### config.mk
export PLATFORM = asap7
export DESIGN_NAME = jk_bank_driver
export DESIGN_NICKNAME = d
export VERILOG_FILES = /design/src/rtl/jk_pkg.sv /design/src/rtl/jk_reg_bank.sv /design/src/rtl/jk_bank_driver.sv
export SDC_FILE = /design/constraint.sdc
export NUM_CORES = 1
export LEC_CHECK = 0
export ABC_AREA = 1
export BUFFER_PORTS_ARGS = -buffer_cell BUFx2_ASAP7_75t_R
export CAP_MARGIN = 20
export CORE_UTILIZATION = 55
export CORNER = WC
export DETAILED_ROUTE_END_ITERATION = 16
export PLACE_DENSITY = 0.88
export SYNTH_ARGS = -nofsm -noshare
export SYNTH_HDL_FRONTEND = slang
export SYNTH_HIERARCHICAL = 1
export SYNTH_MINIMUM_KEEP_SIZE = 0
export SYNTH_SLANG_ARGS = --single-unit
### constraint.sdc
# times in ps, capacitances in fF
create_clock -name clk -period 410 [get_ports clk]
set_input_delay 20.5 -clock clk [delete_from_list [all_inputs] [get_ports clk]]
set_output_delay 20.5 -clock clk [all_outputs]
set_load 2 [all_outputs]
### src/rtl/jk_pkg.sv
// Shared types and helpers for the JK bank driver.
// Optional build macro: JK_TOGGLE_EN selects the toggle excitation code
// (J=K=1) for changing bits instead of the set/reset encoding.
package jk_pkg;

    typedef enum logic [1:0] {
        IDLE  = 2'd0,
        DRIVE = 2'd1,
        CHECK = 2'd2
    } jk_drv_state_t;

    // JK command codes, packed as {J,K}
    localparam logic [1:0] JK_HOLD = 2'b00;
    localparam logic [1:0] JK_SET  = 2'b10;
    localparam logic [1:0] JK_RST  = 2'b01;
    localparam logic [1:0] JK_TOG  = 2'b11;

    // Excitation for one bit: current value q, desired value t -> {J,K}
    function automatic logic [1:0] jk_excite(input logic q, input logic t);
        logic [1:0] code;
        code = JK_HOLD;
`ifdef JK_TOGGLE_EN
        if (q != t) code = JK_TOG;
`else
        if (!q && t)      code = JK_SET;
        else if (q && !t) code = JK_RST;
`endif
        return code;
    endfunction

endpackage

### src/rtl/jk_reg_bank.sv
// Behavioural bank of WIDTH JK flip-flops with per-bit freeze.
// A frozen bit ignores its J/K command and holds its value.
module jk_reg_bank
    import jk_pkg::*;
#(
    parameter int WIDTH = 4
) (
    input  logic             clk,
    input  logic             rst_n,
    input  logic [WIDTH-1:0] j,
    input  logic [WIDTH-1:0] k,
    input  logic [WIDTH-1:0] frz,
    output logic [WIDTH-1:0] q
);

    // Per-bit JK update: hold, set, reset or toggle unless frozen
    always_ff @(posedge clk or negedge rst_n) begin
        if (!rst_n) begin
            q <= '0;
        end else begin
            for (int i = 0; i < WIDTH; i++) begin
                if (!frz[i]) begin
                    case ({j[i], k[i]})
                        JK_SET:  q[i] <= 1'b1;
                        JK_RST:  q[i] <= 1'b0;
                        JK_TOG:  q[i] <= ~q[i];
                        default: q[i] <= q[i];
                    endcase
                end
            end
        end
    end

endmodule

### src/rtl/jk_bank_driver.sv
// Loads a target word into a JK register bank by deriving J/K commands,
// then reads the bank back, retrying up to RETRIES times before flagging err.
// Optional build macro: JK_TOGGLE_EN (toggle encoding for changing bits).
//
// Handshake: a target is transferred on a rising edge where tgt_valid and
// tgt_ready are both high; tgt_ready is high only in IDLE, and tgt_data is
// ignored at any other time. The source may hold tgt_valid high freely.
module jk_bank_driver
    import jk_pkg::*;
#(
    parameter int WIDTH   = 4,
    parameter int RETRIES = 2
) (
    input  logic             clk,
    input  logic             rst_n,
    input  logic             tgt_valid,
    output logic             tgt_ready,
    input  logic [WIDTH-1:0] tgt_data,
    input  logic [WIDTH-1:0] frz,
    output logic [WIDTH-1:0] j,
    output logic [WIDTH-1:0] k,
    output logic [WIDTH-1:0] q,
    output logic             done,
    output logic             err,
    output logic [7:0]       upd_cnt,
    output logic [1:0]       state
);

    jk_drv_state_t    state_r;
    logic [WIDTH-1:0] tgt_q;
    logic [2:0]       retry_cnt;

    assign tgt_ready = (state_r == IDLE);
    assign state     = state_r;

    // J/K commands: excitation of q towards tgt_q, only while driving
    always_comb begin
        logic [1:0] code;
        code = JK_HOLD;
        j    = '0;
        k    = '0;
        if (state_r == DRIVE) begin
            for (int i = 0; i < WIDTH; i++) begin
                code = jk_excite(q[i], tgt_q[i]);
                j[i] = code[1];
                k[i] = code[0];
            end
        end
    end

    // Control FSM: accept, drive one cycle, check, retry or finish
    always_ff @(posedge clk or negedge rst_n) begin
        if (!rst_n) begin
            state_r   <= IDLE;
            tgt_q     <= '0;
            retry_cnt <= '0;
            done      <= 1'b0;
            err       <= 1'b0;
            upd_cnt   <= '0;
        end else begin
            done <= 1'b0;
            err  <= 1'b0;
            case (state_r)
                IDLE: begin
                    if (tgt_valid) begin
                        tgt_q     <= tgt_data;
                        retry_cnt <= '0;
                        state_r   <= DRIVE;
                    end
                end
                DRIVE: begin
                    state_r <= CHECK;
                end
                CHECK: begin
                    if (q == tgt_q) begin
                        done <= 1'b1;
                        if (upd_cnt != 8'hFF) upd_cnt <= upd_cnt + 8'd1;
                        state_r <= IDLE;
                    end else if (int'(retry_cnt) < RETRIES) begin
                        retry_cnt <= retry_cnt + 3'd1;
                        state_r   <= DRIVE;
                    end else begin
                        err     <= 1'b1;
                        state_r <= IDLE;
                    end
                end
                default: state_r <= IDLE;
            endcase
        end
    end

    jk_reg_bank #(.WIDTH(WIDTH)) u_bank (
        .clk   (clk),
        .rst_n (rst_n),
        .j     (j),
        .k     (k),
        .frz   (frz),
        .q     (q)
    );

endmodule

# After elaboration in Yosys (flattened, before gate mapping)
# Cells that the tools add are included.
dict set report op_classes {
  add_sub_neg 2
  magnitude_cmp 1
  eq_ne 19
  muxes 27
  n_bitwise 8
  reduce_logical 29
}
# op n
set op_table {}
lappend op_table {{equality test 2 bit, second input constant} 9}
lappend op_table {{one-hot mux 1 bit (3 select lines)} 4}
lappend op_table {{nonzero test 3 bit} 4}
lappend op_table {{two-way mux 1 bit} 11}
lappend op_table {{equality test 2 x 1 -> 1 bit, second input constant} 5}
lappend op_table {{two-way mux 2 bit} 5}
lappend op_table {{AND reduction 2 bit} 5}
lappend op_table {{two-way mux 3 bit} 3}
lappend op_table {{adder 8 x 1 -> 8 bit, second input constant} 1}
lappend op_table {{logical AND 1 bit} 8}
lappend op_table {{logical NOT 1 bit} 8}
lappend op_table {{two-way mux 4 bit} 2}
lappend op_table {{!= test 8 bit, second input constant} 1}
lappend op_table {{NOT 1 bit} 8}
lappend op_table {{!= test 2 bit, second input constant} 3}
lappend op_table {{one-hot mux 2 bit (3 select lines)} 1}
lappend op_table {{one-hot mux 3 bit (2 select lines)} 1}
lappend op_table {{equality test 4 bit} 1}
lappend op_table {{AND reduction 4 bit} 1}
lappend op_table {{adder 3 x 1 -> 3 bit, second input constant} 1}
lappend op_table {{< comparator 3 x 2 -> 1 bit, second input constant} 1}
lappend op_table {{AND reduction 3 bit} 1}
lappend op_table {{logical NOT 2 bit} 1}
lappend op_table {{nonzero test 2 bit} 1}
dict set report totals {
  register_bits 23
  elab_cells 96
}

# Depth between registers and ports, before layout
# Gate-level depths: netlist of run 1.
dict set report depth {
  depth_word 8
  mapped_depth 7
  ltp_nobuf 7
}

# By module
# The synthesis of run 1 kept the hierarchy.
# module n_inst cells_per_inst area_per_inst_um2
set by_module_without_submodules {}
lappend by_module_without_submodules {jk_bank_driver 1 125 18.050}
lappend by_module_without_submodules {jk_reg_bank 1 29 4.010}

# Worst setup path before layout of run 1
# No wires, ideal clock.
dict set report synth_path {
  path_kind {register to register}
  startpoint {register u_bank.q[0]}
  endpoint {register retry_cnt[1]}
  setup_time_ps 36.4
  arrival_time_ps 315.4
  slack_ps 58.1
  path_stages_with_launch 8
  path_buffers 0
  synth_period_minus_slack_ps 351.9
  path_cell_list {DFFASRHQNx1 -> INVx5 -> XOR2x2 -> NAND2x2 -> OAI21x1 -> NAND2x2 -> NAND2x2 -> NAND2x2}
}
dict set report synth_via {
  elab_chain_len 3
}
# element line
set synth_lines {}
lappend synth_lines {{start: declaration} jk_reg_bank.sv:13} ;# output logic [WIDTH-1:0] q
lappend synth_lines {{start signal: indexed assignment} jk_reg_bank.sv:26} ;# JK_TOG: q[i] <= ~q[i];
lappend synth_lines {{start signal: indexed assignment} jk_reg_bank.sv:27} ;# default: q[i] <= q[i];
lappend synth_lines {{equality test 4 bit} jk_bank_driver.sv:75} ;# if (q == tgt_q) begin
lappend synth_lines {{!= test 2 bit (no line)} --}
lappend synth_lines {{AND reduction 4 bit (no line)} --}
lappend synth_lines {{end signal: assignment} jk_bank_driver.sv:80} ;# retry_cnt <= retry_cnt + 3'd1;
lappend synth_lines {{end: declaration} jk_bank_driver.sv:31} ;# logic [2:0] retry_cnt;
# No other way between the ends.
# A chain may end at the register's enable or synchronous reset.

# Worst setup path in the final report of run 1
dict set report layout_path {
  startpoint {register state_r[0], in the netlist state[0]}
  endpoint {output j[2]}
}
dict set report layout_via {
  elab_chain_len 2
}
# element line
set layout_lines {}
lappend layout_lines {{start: declaration} jk_bank_driver.sv:29} ;# jk_drv_state_t state_r;
lappend layout_lines {{start signal: assignment} jk_bank_driver.sv:54} ;# state_r <= IDLE;
lappend layout_lines {{start signal: assignment} jk_bank_driver.sv:68} ;# state_r <= DRIVE;
lappend layout_lines {{start signal: assignment} jk_bank_driver.sv:72} ;# state_r <= CHECK;
lappend layout_lines {{equality test 2 x 1 -> 1 bit} jk_bank_driver.sv:42} ;# if (state_r == DRIVE) begin
lappend layout_lines {{two-way mux 4 bit} jk_bank_driver.sv:42}
lappend layout_lines {{end: declaration} jk_bank_driver.sv:20} ;# output logic [WIDTH-1:0] j,
# No other way between the ends.

==> summary.txt, run 1 <==
Layout
  – Design Area, Final: a little under 30 µm²
  – Final net count: 248
  – Filler cells: just under 200
  – Area growth from synthesis to layout: 30.60%
  – Layout cell share with drive strength beyond 1: 0.4364
  – Ant diodes: 0

Setup path
  – R2R Path Start: u_bank/q[0]
  – Worst endpoint required time: 390 ps
  – Crit-path cells: NOR2x2 -> AND3x1 -> BUFx2
  – Worst Path Arrival: between 300 and 400 ps
  – Setup crit start: state[0]
  – Reg2reg path depth: 6
  – CP max FO: 9
  – CP endpoint kind: output pin
  – R2r endpoint: upd_cnt[0]
  – Crit Path Class: register to output pin
  – Crit start category: register
  – Capture point of the worst path: j[2]
  – Setup slack, reg-to-reg: between 40 and 50 ps
  – Slowest stage delay, CP: between 100 and 150 ps
  – CP max stage cell: DFFASRHQNx1

Clock network
  – CTS sink cnt: 23
  – CTS buffer count: 3
  – Htree depth: 1
  – CTS tree: done
  – Post-CTS Setup Bufs: 0
  – Clock Pin Slew Worst Setup and Hold Paths: 61 ps
  – Clock latency on the worst-skew pair: around 73 ps
  – Clock root buffer: BUFx2
  – Longest Clk Path Bufs: 2

Timing
  – Fin. max-slew vios: 0
  – Worst-margin pin slew: roughly 160 ps
  – Peak Freq: 2662 MHz
  – Setup Skew: around 7.6 ps
  – Final hold vios: 0
  – Crit share post-route: 0.9162
  – Minimum period implied by the final worst setup slack: roughly 380 ps
  – RSZ-0062 raised after global routing: no
  – Max transition margin: 0.5130
  – Setup TNS: 0 ps
  – Setup violators final: 0

Placed design
  – Hpwl dp: approximately 280 µm
  – Placed inst area: 26.86 µm²
  – GPL Wtd Cong: 0.4943
  – Buffers on Ports: 35

Yosys
  – Sequential fraction of the synthesis area: 0.3952
  – Distinct cells, synth: 21
  – Most numerous cell in the Yosys netlist: INVx1
  – Cell count after synthesis: around 150
  – Cell area after synthesis: ~22 µm²
  – Synth area leader: DFFASRHQNx1
  – Post-synth top area share: 0.3952
  – Commonest cells post-synth: INVx1 (28), DFFASRHQNx1 (23), OAI21x1 (18), NOR2x1 (13), NAND2x2 (12)
  – Yosys reg bits: 23
  – YS warnings: 33
  – Avg Inst Size Synth: between 0.1 and 0.15 µm²
  – Largest cells by area after synthesis: DFFASRHQNx1 (40%), OAI21x1 (9.5%), NAND2x2 (7.9%), XOR2x2 (6.5%), INVx1 (5.6%)
  – Ys async rst share: 1.000
  – Top_reg_cell synth: DFFASRHQNx1

Drt
  – TritonRoute pass-1 iters: 3
  – Vias after detailed routing: ~1,500
  – # DRC: 0
  – Wire per inst: ~1.3 µm
  – Vias/cell: 5.319
  – Routed wire length: roughly 370 µm
  – DRT iter0 DRCs: 4
  – Final antenna-violating net count: 0

GRT
  – Grt ovf: 0
  – Vias in the first global route: roughly 1,500
  – Largest net degree at the start of global routing: 24
  – Global Route Usage Sum: 0.07449
  – First-pass GRT wire length: between 600 and 700 µm

Hold path
  – Worst Hold Class: input port to async pin

Floorplanning
  – Die height: 8.333 µm
  – DIE WIDTH: between 8 and 9 µm
  – Boundary Pins: 36
  – Core ar.: 38.90 µm²
  – Initial Utilization: 0.5671
  – Row count: 23
  – Die area: slightly below 70 µm²

Power and ir drop
  – Power Dens Cells: 10,190 nW/µm²
  – Worst IR Drop VDD: 0.003888 V
  – P_leak: roughly 290 nW

Run
  – Max Cap Viol: 0

Outcome
  – Status: complete, no violations
==> metal layers <==
metal | GRT usage | routed length [µm]
M6 | 0 | 0
M5 | 0.02478 | 10
M2 | 0.1469 | 121
M4 | 0.03327 | 45
M3 | 0.1590 | 191
M7 | 0 | 0
==> timing repair <==
action                                 in CTS  in global routing
hold buffers                               22                  0
endpoints found under the hold margin      31                  0
gates resized for setup                     0                  1
setup endpoints to repair                   0                  6
==> power by group <==
part / switching (mW) / internal (mW) / total (mW)
clock network: 0.0157 / 0.00776 / 0.0234
logic: 0.0955 / 0.0836 / 0.179
registers: 0.0255 / 0.0652 / 0.0908
total: 0.137 / 0.157 / 0.294
==> cell families after synthesis <==
kind of cell | after synthesis | synth area share
flops | 23 | 0.3952
xor+xnor | 15 | 0.1091
simple gates | 50 | 0.2657
compound gates | 26 | 0.1348
other cells | 2 | 0.003966
buf+inv | 38 | 0.09121
==> worst min path at each step <==
stage	from	to
after floorplan	rst_n	done
after global placement	rst_n	upd_cnt[5]
after detailed placement	rst_n	upd_cnt[5]
after CTS	rst_n	upd_cnt[5]
after global routing	rst_n	upd_cnt[5]
final	rst_n	upd_cnt[4]
==> flip-flops by register name (all words and copies together) (netlist names) <==
register / flops
u_bank/q: 4
err: 1
upd_cnt: 8
tgt_q: 4
retry_cnt: 3
state: 2
done: 1
==> critical path, delay by kind of cell, from the launching register on <==
family | cells | cell delay (ps)
AND/OR/NAND/NOR | 2 | 105
buffers and inverters | 1 | 39
flip-flops | 1 | 138
==> layout by cell type (no fill, tap or decap), drive strengths merged <==
| cell type | count |
|---|---|
| NOR3 | 1 |
| XOR2 | 9 |
| AND2 | 2 |
| BUF | 62 |
| AND3 | 11 |
| AOI221 | 1 |
| NAND2 | 14 |
| AOI21 | 2 |
| XNOR2 | 6 |
| NOR2 | 14 |
| INV | 37 |
| OAI21 | 18 |
| NAND3 | 7 |
| TIEHI | 23 |
| AO21 | 5 |
| AND4 | 1 |
| DFFASRHQN | 23 |
==> through the flow <==
stage / hold WS [ps] / instances / setup WS, ps / utilization / power, mW
2_1_floorplan: -7.748 / 175 / 58.12 / - / 0.2324
6_report: 6.169 / 282 / 34.34 / 0.7406 / 0.2936
3_5_place_dp: 56.44 / 256 / 47.00 / 0.6904 / 0.2630
3_3_place_gp: 55.42 / 256 / 49.04 / 0.6904 / 0.2608
4_1_cts: 7.851 / 282 / 7.815 / 0.7391 / 0.2936
5_1_grt: 9.599 / 282 / 21.07 / 0.7406 / 0.3059
==> final cells by class <==
cell class	count	area (µm²)	share of cell area
Tie cell	23	1.006	0.03492
Multi-Input combinational cell	91	11.30	0.3922
Tap cell	46	1.341	0.04656
Sequential cell	23	8.719	0.3026
Inverter	37	1.925	0.06680
Clock buffer	4	0.2916	0.01012
Timing Repair Buffer	58	4.228	0.1468
Power figures use the tool's default switching activity.
==> run 2, diff against run 1 <==
--- a/config.mk
+++ b/config.mk
@@ -8,10 +8,13 @@
 export ABC_AREA = 1
 export BUFFER_PORTS_ARGS = -buffer_cell BUFx2_ASAP7_75t_R
 export CAP_MARGIN = 20
-export CORE_UTILIZATION = 55
+export CELL_PAD_IN_SITES_DETAIL_PLACEMENT = 1
+export CELL_PAD_IN_SITES_GLOBAL_PLACEMENT = 2
+export CORE_UTILIZATION = 37
 export CORNER = WC
+export CTS_BUF_LIST = BUFx4_ASAP7_75t_R
 export DETAILED_ROUTE_END_ITERATION = 16
-export PLACE_DENSITY = 0.88
+export PLACE_DENSITY = 0.89
 export SYNTH_ARGS = -nofsm -noshare
 export SYNTH_HDL_FRONTEND = slang
 export SYNTH_HIERARCHICAL = 1
==> run 2 against run 1 <==
Against the previous run:
- final cell count up 1.1%
- critical path depth up 1
- power down 0.20%
- maximum frequency up 0.12%
- die area up 36%
- via count down 1.0%
- worst setup slack better by 0.44 ps
- first-iteration DRC count rose to 4.8 times the previous value
- critical path type unchanged
==> summary.txt, run 2 (synthesis results as in run 1) <==
Floorplanning
  – Die area: 94.50 µm² (was 69.44 µm²)
  – Core ar.: 57.97 µm² (was 38.90 µm²)
  – Die height: 9.721 µm (was 8.333 µm)
  – DIE WIDTH: 9.721 µm (was 8.333 µm)
  – Initial Utilization: 0.3805 (was 0.5671)
  – Row count: 28 (was 23)
  – Boundary Pins: 36 (unchanged)

Power and ir drop
  – Power Dens Cells: 10,220 nW/µm² (was 10,190 nW/µm²)
  – Sequential power share: 0.307 (was 0.309)
  – Internal power: 156.1 µW (was 156.6 µW)
  – P_leak: 280.3 nW (was 285.3 nW)
  – NetSw: 136.7 µW (about the same)
  – Worst IR Drop VDD: 0.002214 V (was 0.003888 V)
  – Clock share of power: 0.093 (was 0.080)
  – Switching share of total power: 0.4664 (was 0.4658)
  – Combinational share of power: 0.600 (was 0.611)

Clock network
  – Clock Pin Slew Worst Setup and Hold Paths: 40 ps (was 61 ps)
  – CTS tree: done (unchanged)
  – Clock latency on the worst-skew pair: 77 ps (was 73 ps)
  – CTS buffer count: 3 (unchanged)
  – Longest Clk Path Bufs: 2 (unchanged)
  – Htree depth: 1 (unchanged)
  – CTS sink cnt: 23 (unchanged)
  – Post-CTS Setup Bufs: 0 (unchanged)
  – Clock root buffer: BUFx4 (was BUFx2)

Timing
  – Setup Skew: 4.041 ps (was 7.600 ps)
  – Fin. max-slew vios: 0 (unchanged)
  – Worst-margin pin slew: 157.6 ps (was 155.8 ps)
  – Max transition margin: 0.5075 (was 0.5130)
  – Setup TNS: 0 ps (unchanged)
  – Final hold vios: 0 (unchanged)
  – RSZ-0062 raised after global routing: no (unchanged)
  – Setup violators final: 0 (unchanged)
  – Crit share post-route: 0.9152 (was 0.9162)
  – Peak Freq: 2665 MHz (was 2662 MHz)
  – Minimum period implied by the final worst setup slack: 375.2 ps (was 375.7 ps)

GRT
  – M3 Track Usage GR: 0.1052 (was 0.1590)
  – Global Route Usage Sum: 0.05255 (was 0.07449)
  – Top Usage Layer GRT: M2 (was M3)
  – Grt ovf: 0 (unchanged)
  – Vias in the first global route: 1,445 (was 1,546)
  – M4 Use GR: 0.009279 (was 0.03327)
  – Largest net degree at the start of global routing: 24 (unchanged)
  – First-pass GRT wire length: 655 µm (was 650 µm)
  – GR Util M2: 0.1156 (was 0.1469)

Setup path
  – Crit start category: register (unchanged)
  – CP max FO: 9 (unchanged)
  – Setup crit start: state[1] (was state[0])
  – Crit Path Class: register to output pin (unchanged)
  – Reg2reg path depth: 6 (unchanged)
  – Worst endpoint required time: 390 ps (about the same)
  – CP endpoint kind: output pin (unchanged)
  – R2R Path Start: u_bank/q[0] (unchanged)
  – R2r endpoint: upd_cnt[0] (unchanged)
  – Setup slack, reg-to-reg: 41 ps (was 42 ps)
  – Capture point of the worst path: j[2] (unchanged)
  – Slowest stage delay, CP: 112 ps (was 138 ps)
  – Worst Path Arrival: 355 ps (about the same)
  – Crit-path cells: INVx2 -> NOR2x2 -> AND3x1 -> BUFx2 (was NOR2x2 -> AND3x1 -> BUFx2)
  – CP max stage cell: DFFASRHQNx1 (unchanged)

Layout
  – Final net count: 241 (was 248)
  – Filler cells: 411 (was 196)
  – Max FFs per register: 8 (unchanged)
  – Largest register by flop count: upd_cnt (unchanged)
  – Layout cell share with drive strength beyond 1: 0.4192 (was 0.4364)
  – Area growth from synthesis to layout: 29.94% (was 30.60%)
  – Largest regs: upd_cnt x8, tgt_q x4, u_bank/q x4 (unchanged)
  – Most frequent cells in the layout: BUFx2 (51), INVx1 (28), DFFASRHQNx1 (23), TIEHIx1 (23), OAI21x1 (18) (was BUFx2 (62), INVx1 (28), DFFASRHQNx1 (23), TIEHIx1 (23), OAI21x1 (18))
  – Finished Core Util: 0.4945 (was 0.7406)
  – Ant diodes: 0 (unchanged)
  – Leading cell type in the layout, fill and taps excluded: BUFx2 (unchanged)

Drt
  – Final antenna-violating net count: 0 (unchanged)
  – Wire per inst: 1.358 µm (was 1.305 µm)
  – Routed wire length: 387 µm (was 368 µm)
  – TritonRoute pass-1 iters: 3 (unchanged)
  – Vias/cell: 5.211 (was 5.319)
  – DRT iter0 DRCs: 19 (was 4)
  – Vias after detailed routing: 1,485 (was 1,500)
  – # DRC: 0 (unchanged)

Run
  – Max Cap Viol: 0 (unchanged)

Hold path
  – Worst Hold Class: input port to register (was input port to async pin)

Placed design
  – Hpwl dp: 315.6 µm (was 279.5 µm)
  – Buffers on Ports: 35 (unchanged)
  – GPL Wtd Cong: 0.4906 (was 0.4943)

Outcome
  – Status: complete, no violations (unchanged)
==> run 2: cell types whose count changed in the layout (fill, tap and decap cells not counted) <==
cell / before / now
BUFx2: 62 / 51
BUFx4: 0 / 3
INVx2: 5 / 6
==> run 2: area by class of cell <==
class / instances / area, µm² / area share
sequential: 23 / 8.719 / 0.3042
clock buffer: 3 / 0.3062 / 0.01068
tie: 23 / 1.006 / 0.03510
timing repair buffer: 51 / 3.718 / 0.1297
clock inverter: 1 / 0.05832 / 0.002035
tap: 56 / 1.633 / 0.05697
inverter: 37 / 1.925 / 0.06714
multi-input combinational: 91 / 11.30 / 0.3942
==> run 2: timing repair <==
action / CTS / global route
gates resized for setup: 0 / 1
hold endpoints to repair: 31 / 0
endpoints found under the setup margin: 0 / 4
hold buffers: 14 / 0
==> run 2: routing by layer <==
layer | share of wire | wire [µm]
M2 | 0.41 | 157
M3 | 0.49 | 190
M4 | 0.039 | 15
M5 | 0.059 | 23
M6 | 0 | 0
M7 | 0 | 0
==> run 2: critical path: cells and delay by family, from the launching register on <==
family        cells  cell delay (ps)
flops             1              112
buf+inv           2               70
simple gates      2               96
==> run 2: power groups by stage <==
stage                     Clock [mW]  Combinational (mW)  Sequential (mW)
after floorplan                    0               0.143           0.0894
after global placement             0               0.173           0.0910
after detailed placement           0               0.175           0.0913
after CTS                     0.0277               0.177           0.0900
after global routing          0.0294               0.185           0.0917
final                         0.0272               0.176           0.0901
==> run 2: how the worst min path moves through the flow <==
stage,from,end,depth (start not counted)
floorplan,rst_n,done,0
global placement,rst_n,upd_cnt[5],1
detailed placement,tgt_data[0],tgt_q[0],2
CTS,frz[0],u_bank/q[0],4
global route,frz[3],u_bank/q[3],4
finish,frz[2],u_bank/q[2],4
==> run 2: per-stage QoR <==
step / cell area [µm²] / worst slack [ps] / power [mW] / cells / hold WS (ps)
3_3_place_gp: 27.22 / 42.65 / 0.2644 / 267 / 56.17
2_1_floorplan: 22.98 / 58.12 / 0.2324 / 175 / -7.748
4_1_cts: 28.61 / 10.44 / 0.2946 / 285 / 1.617
6_report: 28.66 / 34.78 / 0.2930 / 285 / 2.015
5_1_grt: 28.66 / 20.41 / 0.3065 / 285 / 1.272
3_5_place_dp: 27.22 / 39.78 / 0.2660 / 267 / 57.25
==> run 3, diff against run 2 <==
--- a/config.mk
+++ b/config.mk
@@ -15,6 +15,7 @@
 export CTS_BUF_LIST = BUFx4_ASAP7_75t_R
 export DETAILED_ROUTE_END_ITERATION = 16
 export PLACE_DENSITY = 0.89
+export REMOVE_ABC_BUFFERS = 1
 export SYNTH_ARGS = -nofsm -noshare
 export SYNTH_HDL_FRONTEND = slang
 export SYNTH_HIERARCHICAL = 1
==> constraint.sdc (replaced) <==
# times in ps, capacitances in fF
create_clock -name clk -period 410 [get_ports clk]
set_input_delay 20.5 -clock clk [delete_from_list [all_inputs] [get_ports clk]]
set_output_delay 20.5 -clock clk [all_outputs]
set_load 0.5 [all_outputs]
==> run 3 against run 2 <==
Against the previous run:
- sequential cell count did not move
- first-iteration DRC count rose by 140%
- sequential power fell by 0.6%
- die area did not move
- maximum frequency fell by 3.7%
- combinational power fell by 6%
- critical path type unchanged
- design area fell by 0.20%
- via count rose by 0.81%
- largest cell class unchanged
- critical path depth did not move
==> summary.txt, run 3 (synthesis results as in run 1) <==
Floorplanning
  – Initial Utilization: 0.3805 (unchanged)
  – Die height: 9.721 µm (unchanged)
  – DIE WIDTH: 9.721 µm (unchanged)
  – Boundary Pins: 36 (unchanged)
  – Core ar.: 57.97 µm² (unchanged)
  – Row count: 28 (unchanged)
  – Die area: 94.50 µm² (unchanged)

Clock network
  – CTS buffer count: 3 (unchanged)
  – Longest Clk Path Bufs: 2 (unchanged)
  – CTS tree: done (unchanged)
  – Clock Pin Slew Worst Setup and Hold Paths: 40 ps (about the same)
  – Clock latency on the worst-skew pair: 77 ps (about the same)
  – Clock root buffer: BUFx4 (unchanged)
  – Htree depth: 1 (unchanged)
  – CTS sink cnt: 23 (unchanged)
  – CTS-repair resized insts: 0 (unchanged)

Timing
  – Setup TNS: 0 ps (unchanged)
  – Setup violators final: 0 (unchanged)
  – Setup Skew: 5.185 ps (was 4.041 ps)
  – RSZ-0062 raised after global routing: no (unchanged)
  – Slack of the critical path: 20.53 ps (was 34.78 ps)
  – Minimum period implied by the final worst setup slack: 389.5 ps (was 375.2 ps)
  – Final hold vios: 0 (unchanged)
  – Max transition margin: 0.4896 (was 0.5075)
  – Worst-margin pin slew: 163.3 ps (was 157.6 ps)
  – Fin. max-slew vios: 0 (unchanged)
  – Peak Freq: 2568 MHz (was 2665 MHz)
  – Crit share post-route: 0.9499 (was 0.9152)

Setup path
  – CP endpoint kind: output pin (unchanged)
  – CP max FO: 9 (unchanged)
  – Worst Path Arrival: 369 ps (was 355 ps)
  – Worst endpoint required time: 390 ps (about the same)
  – CP max stage cell: DFFASRHQNx1 (unchanged)
  – Slowest stage delay, CP: 111 ps (was 112 ps)
  – Crit-path cells: INVx2 -> NOR2x1 -> AND3x1 -> BUFx2 (was INVx2 -> NOR2x2 -> AND3x1 -> BUFx2)
  – Crit Path Class: register to output pin (unchanged)
  – Crit start category: register (unchanged)

GRT
  – Global Route Usage Sum: 0.05324 (was 0.05255)
  – First-pass GRT wire length: 658 µm (was 655 µm)
  – Grt ovf: 0 (unchanged)
  – Largest net degree at the start of global routing: 24 (unchanged)
  – Vias in the first global route: 1,474 (was 1,445)

Power and ir drop
  – Power Total: 282.1 µW (was 293.0 µW)
  – Worst IR Drop VDD: 0.002023 V (was 0.002214 V)
  – Power Dens Cells: 9861 nW/µm² (was 10,220 nW/µm²)
  – P_leak: 279.4 nW (was 280.3 nW)

Placed design
  – DP Worst Slack: 40.33 ps (was 39.78 ps)
  – GPL Wtd Cong: 0.4884 (was 0.4906)
  – Hpwl dp: 317.9 µm (was 315.6 µm)
  – Placed inst area: 27.22 µm² (unchanged)
  – Buffers on Ports: 35 (unchanged)

Drt
  – Wire per inst: 1.358 µm (unchanged)
  – Routed wire length: 387 µm (unchanged)
  – Vias/cell: 5.253 (was 5.211)
  – # DRC: 0 (unchanged)
  – Vias after detailed routing: 1,497 (was 1,485)
  – DRT iter0 DRCs: 46 (was 19)
  – Final antenna-violating net count: 0 (unchanged)
  – TritonRoute pass-1 iters: 3 (unchanged)

Layout
  – Most frequent cells in the layout: BUFx2 (51), INVx1 (28), DFFASRHQNx1 (23), TIEHIx1 (23), OAI21x1 (18) (unchanged)
  – Leading cell type in the layout, fill and taps excluded: BUFx2 (unchanged)
  – Layout cell share with drive strength beyond 1: 0.4148 (was 0.4192)
  – Ant diodes: 0 (unchanged)
  – Design Area, Final: 28.61 µm² (was 28.66 µm²)
  – Largest regs: upd_cnt x8, tgt_q x4, u_bank/q x4 (unchanged)
  – Largest register by flop count: upd_cnt (unchanged)
  – Final net count: 241 (unchanged)
  – Area growth from synthesis to layout: 29.67% (was 29.94%)
  – Max FFs per register: 8 (unchanged)

Outcome
  – Status: complete, no violations (unchanged)

Hold path
  – Worst Hold Class: input port to register (unchanged)

Run
  – Max Cap Viol: 0 (unchanged)
run 3: per-layer routing:
metal  GRT usage  wire length, µm  vias to the layer above
M1             -                -                      596
M2        0.1192              162                      829
M3        0.1061              191                       46
M4      0.008013               12                       26
M5       0.02551               22                        0
M6             0                0                        0
M7             0                0                        -
run 3: worst max-delay path: cells and delay by family (launching register included):
family,cells,cell delay [ps]
flip-flops,1,111
AND/OR/NAND/NOR,2,122
buffers and inverters,2,60
run 3: final timing paths:
kind                                 to    startpoint  depth (start not counted)  slack, ps
max                                j[2]      state[1]                          4         21
min                         u_bank/q[2]        frz[2]                          4          3
max reg2reg                  upd_cnt[1]   u_bank/q[1]                          6         42
min reg2reg                retry_cnt[0]  retry_cnt[0]                          1         96
max in group asynchronous      tgt_q[0]         rst_n                          3        359
min in group asynchronous    upd_cnt[4]         rst_n                          3          9
run 3: timing repair:
| item | in CTS | in global routing |
|---|---|---|
| setup buffers | 0 | 0 |
| endpoints found under the hold margin | 31 | 0 |
| hold buffers | 14 | 0 |
run 3: report_power, final:
| group | total (mW) | internal, mW | switching [mW] |
|---|---|---|---|
| Sequential | 0.0896 | 0.0653 | 0.0243 |
| Clock | 0.0272 | 0.0109 | 0.0163 |
| Combinational | 0.165 | 0.0791 | 0.0859 |
run 3: per-stage QoR:
| step | std cells | hold slack, ps | util |
|---|---|---|---|
| 4_1_cts | 285 | 1.277 | 0.4935 |
| 2_1_floorplan | 174 | -7.748 | - |
| 5_1_grt | 285 | 2.390 | 0.4935 |
| 6_report | 285 | 2.901 | 0.4935 |
| 3_5_place_dp | 267 | 57.08 | 0.4696 |
| 3_3_place_gp | 267 | 56.23 | 0.4696 |
run 3: cell type report:
type	instances	area, µm²
well taps	56	1.633
repair buffers	51	3.718
flip-flops and latches	23	8.719
fillers	413	29.36
inverters	37	1.925
clock inverters	1	0.05832
tie cells	23	1.006
clock buffers	3	0.3062
multi-input cells	91	11.24
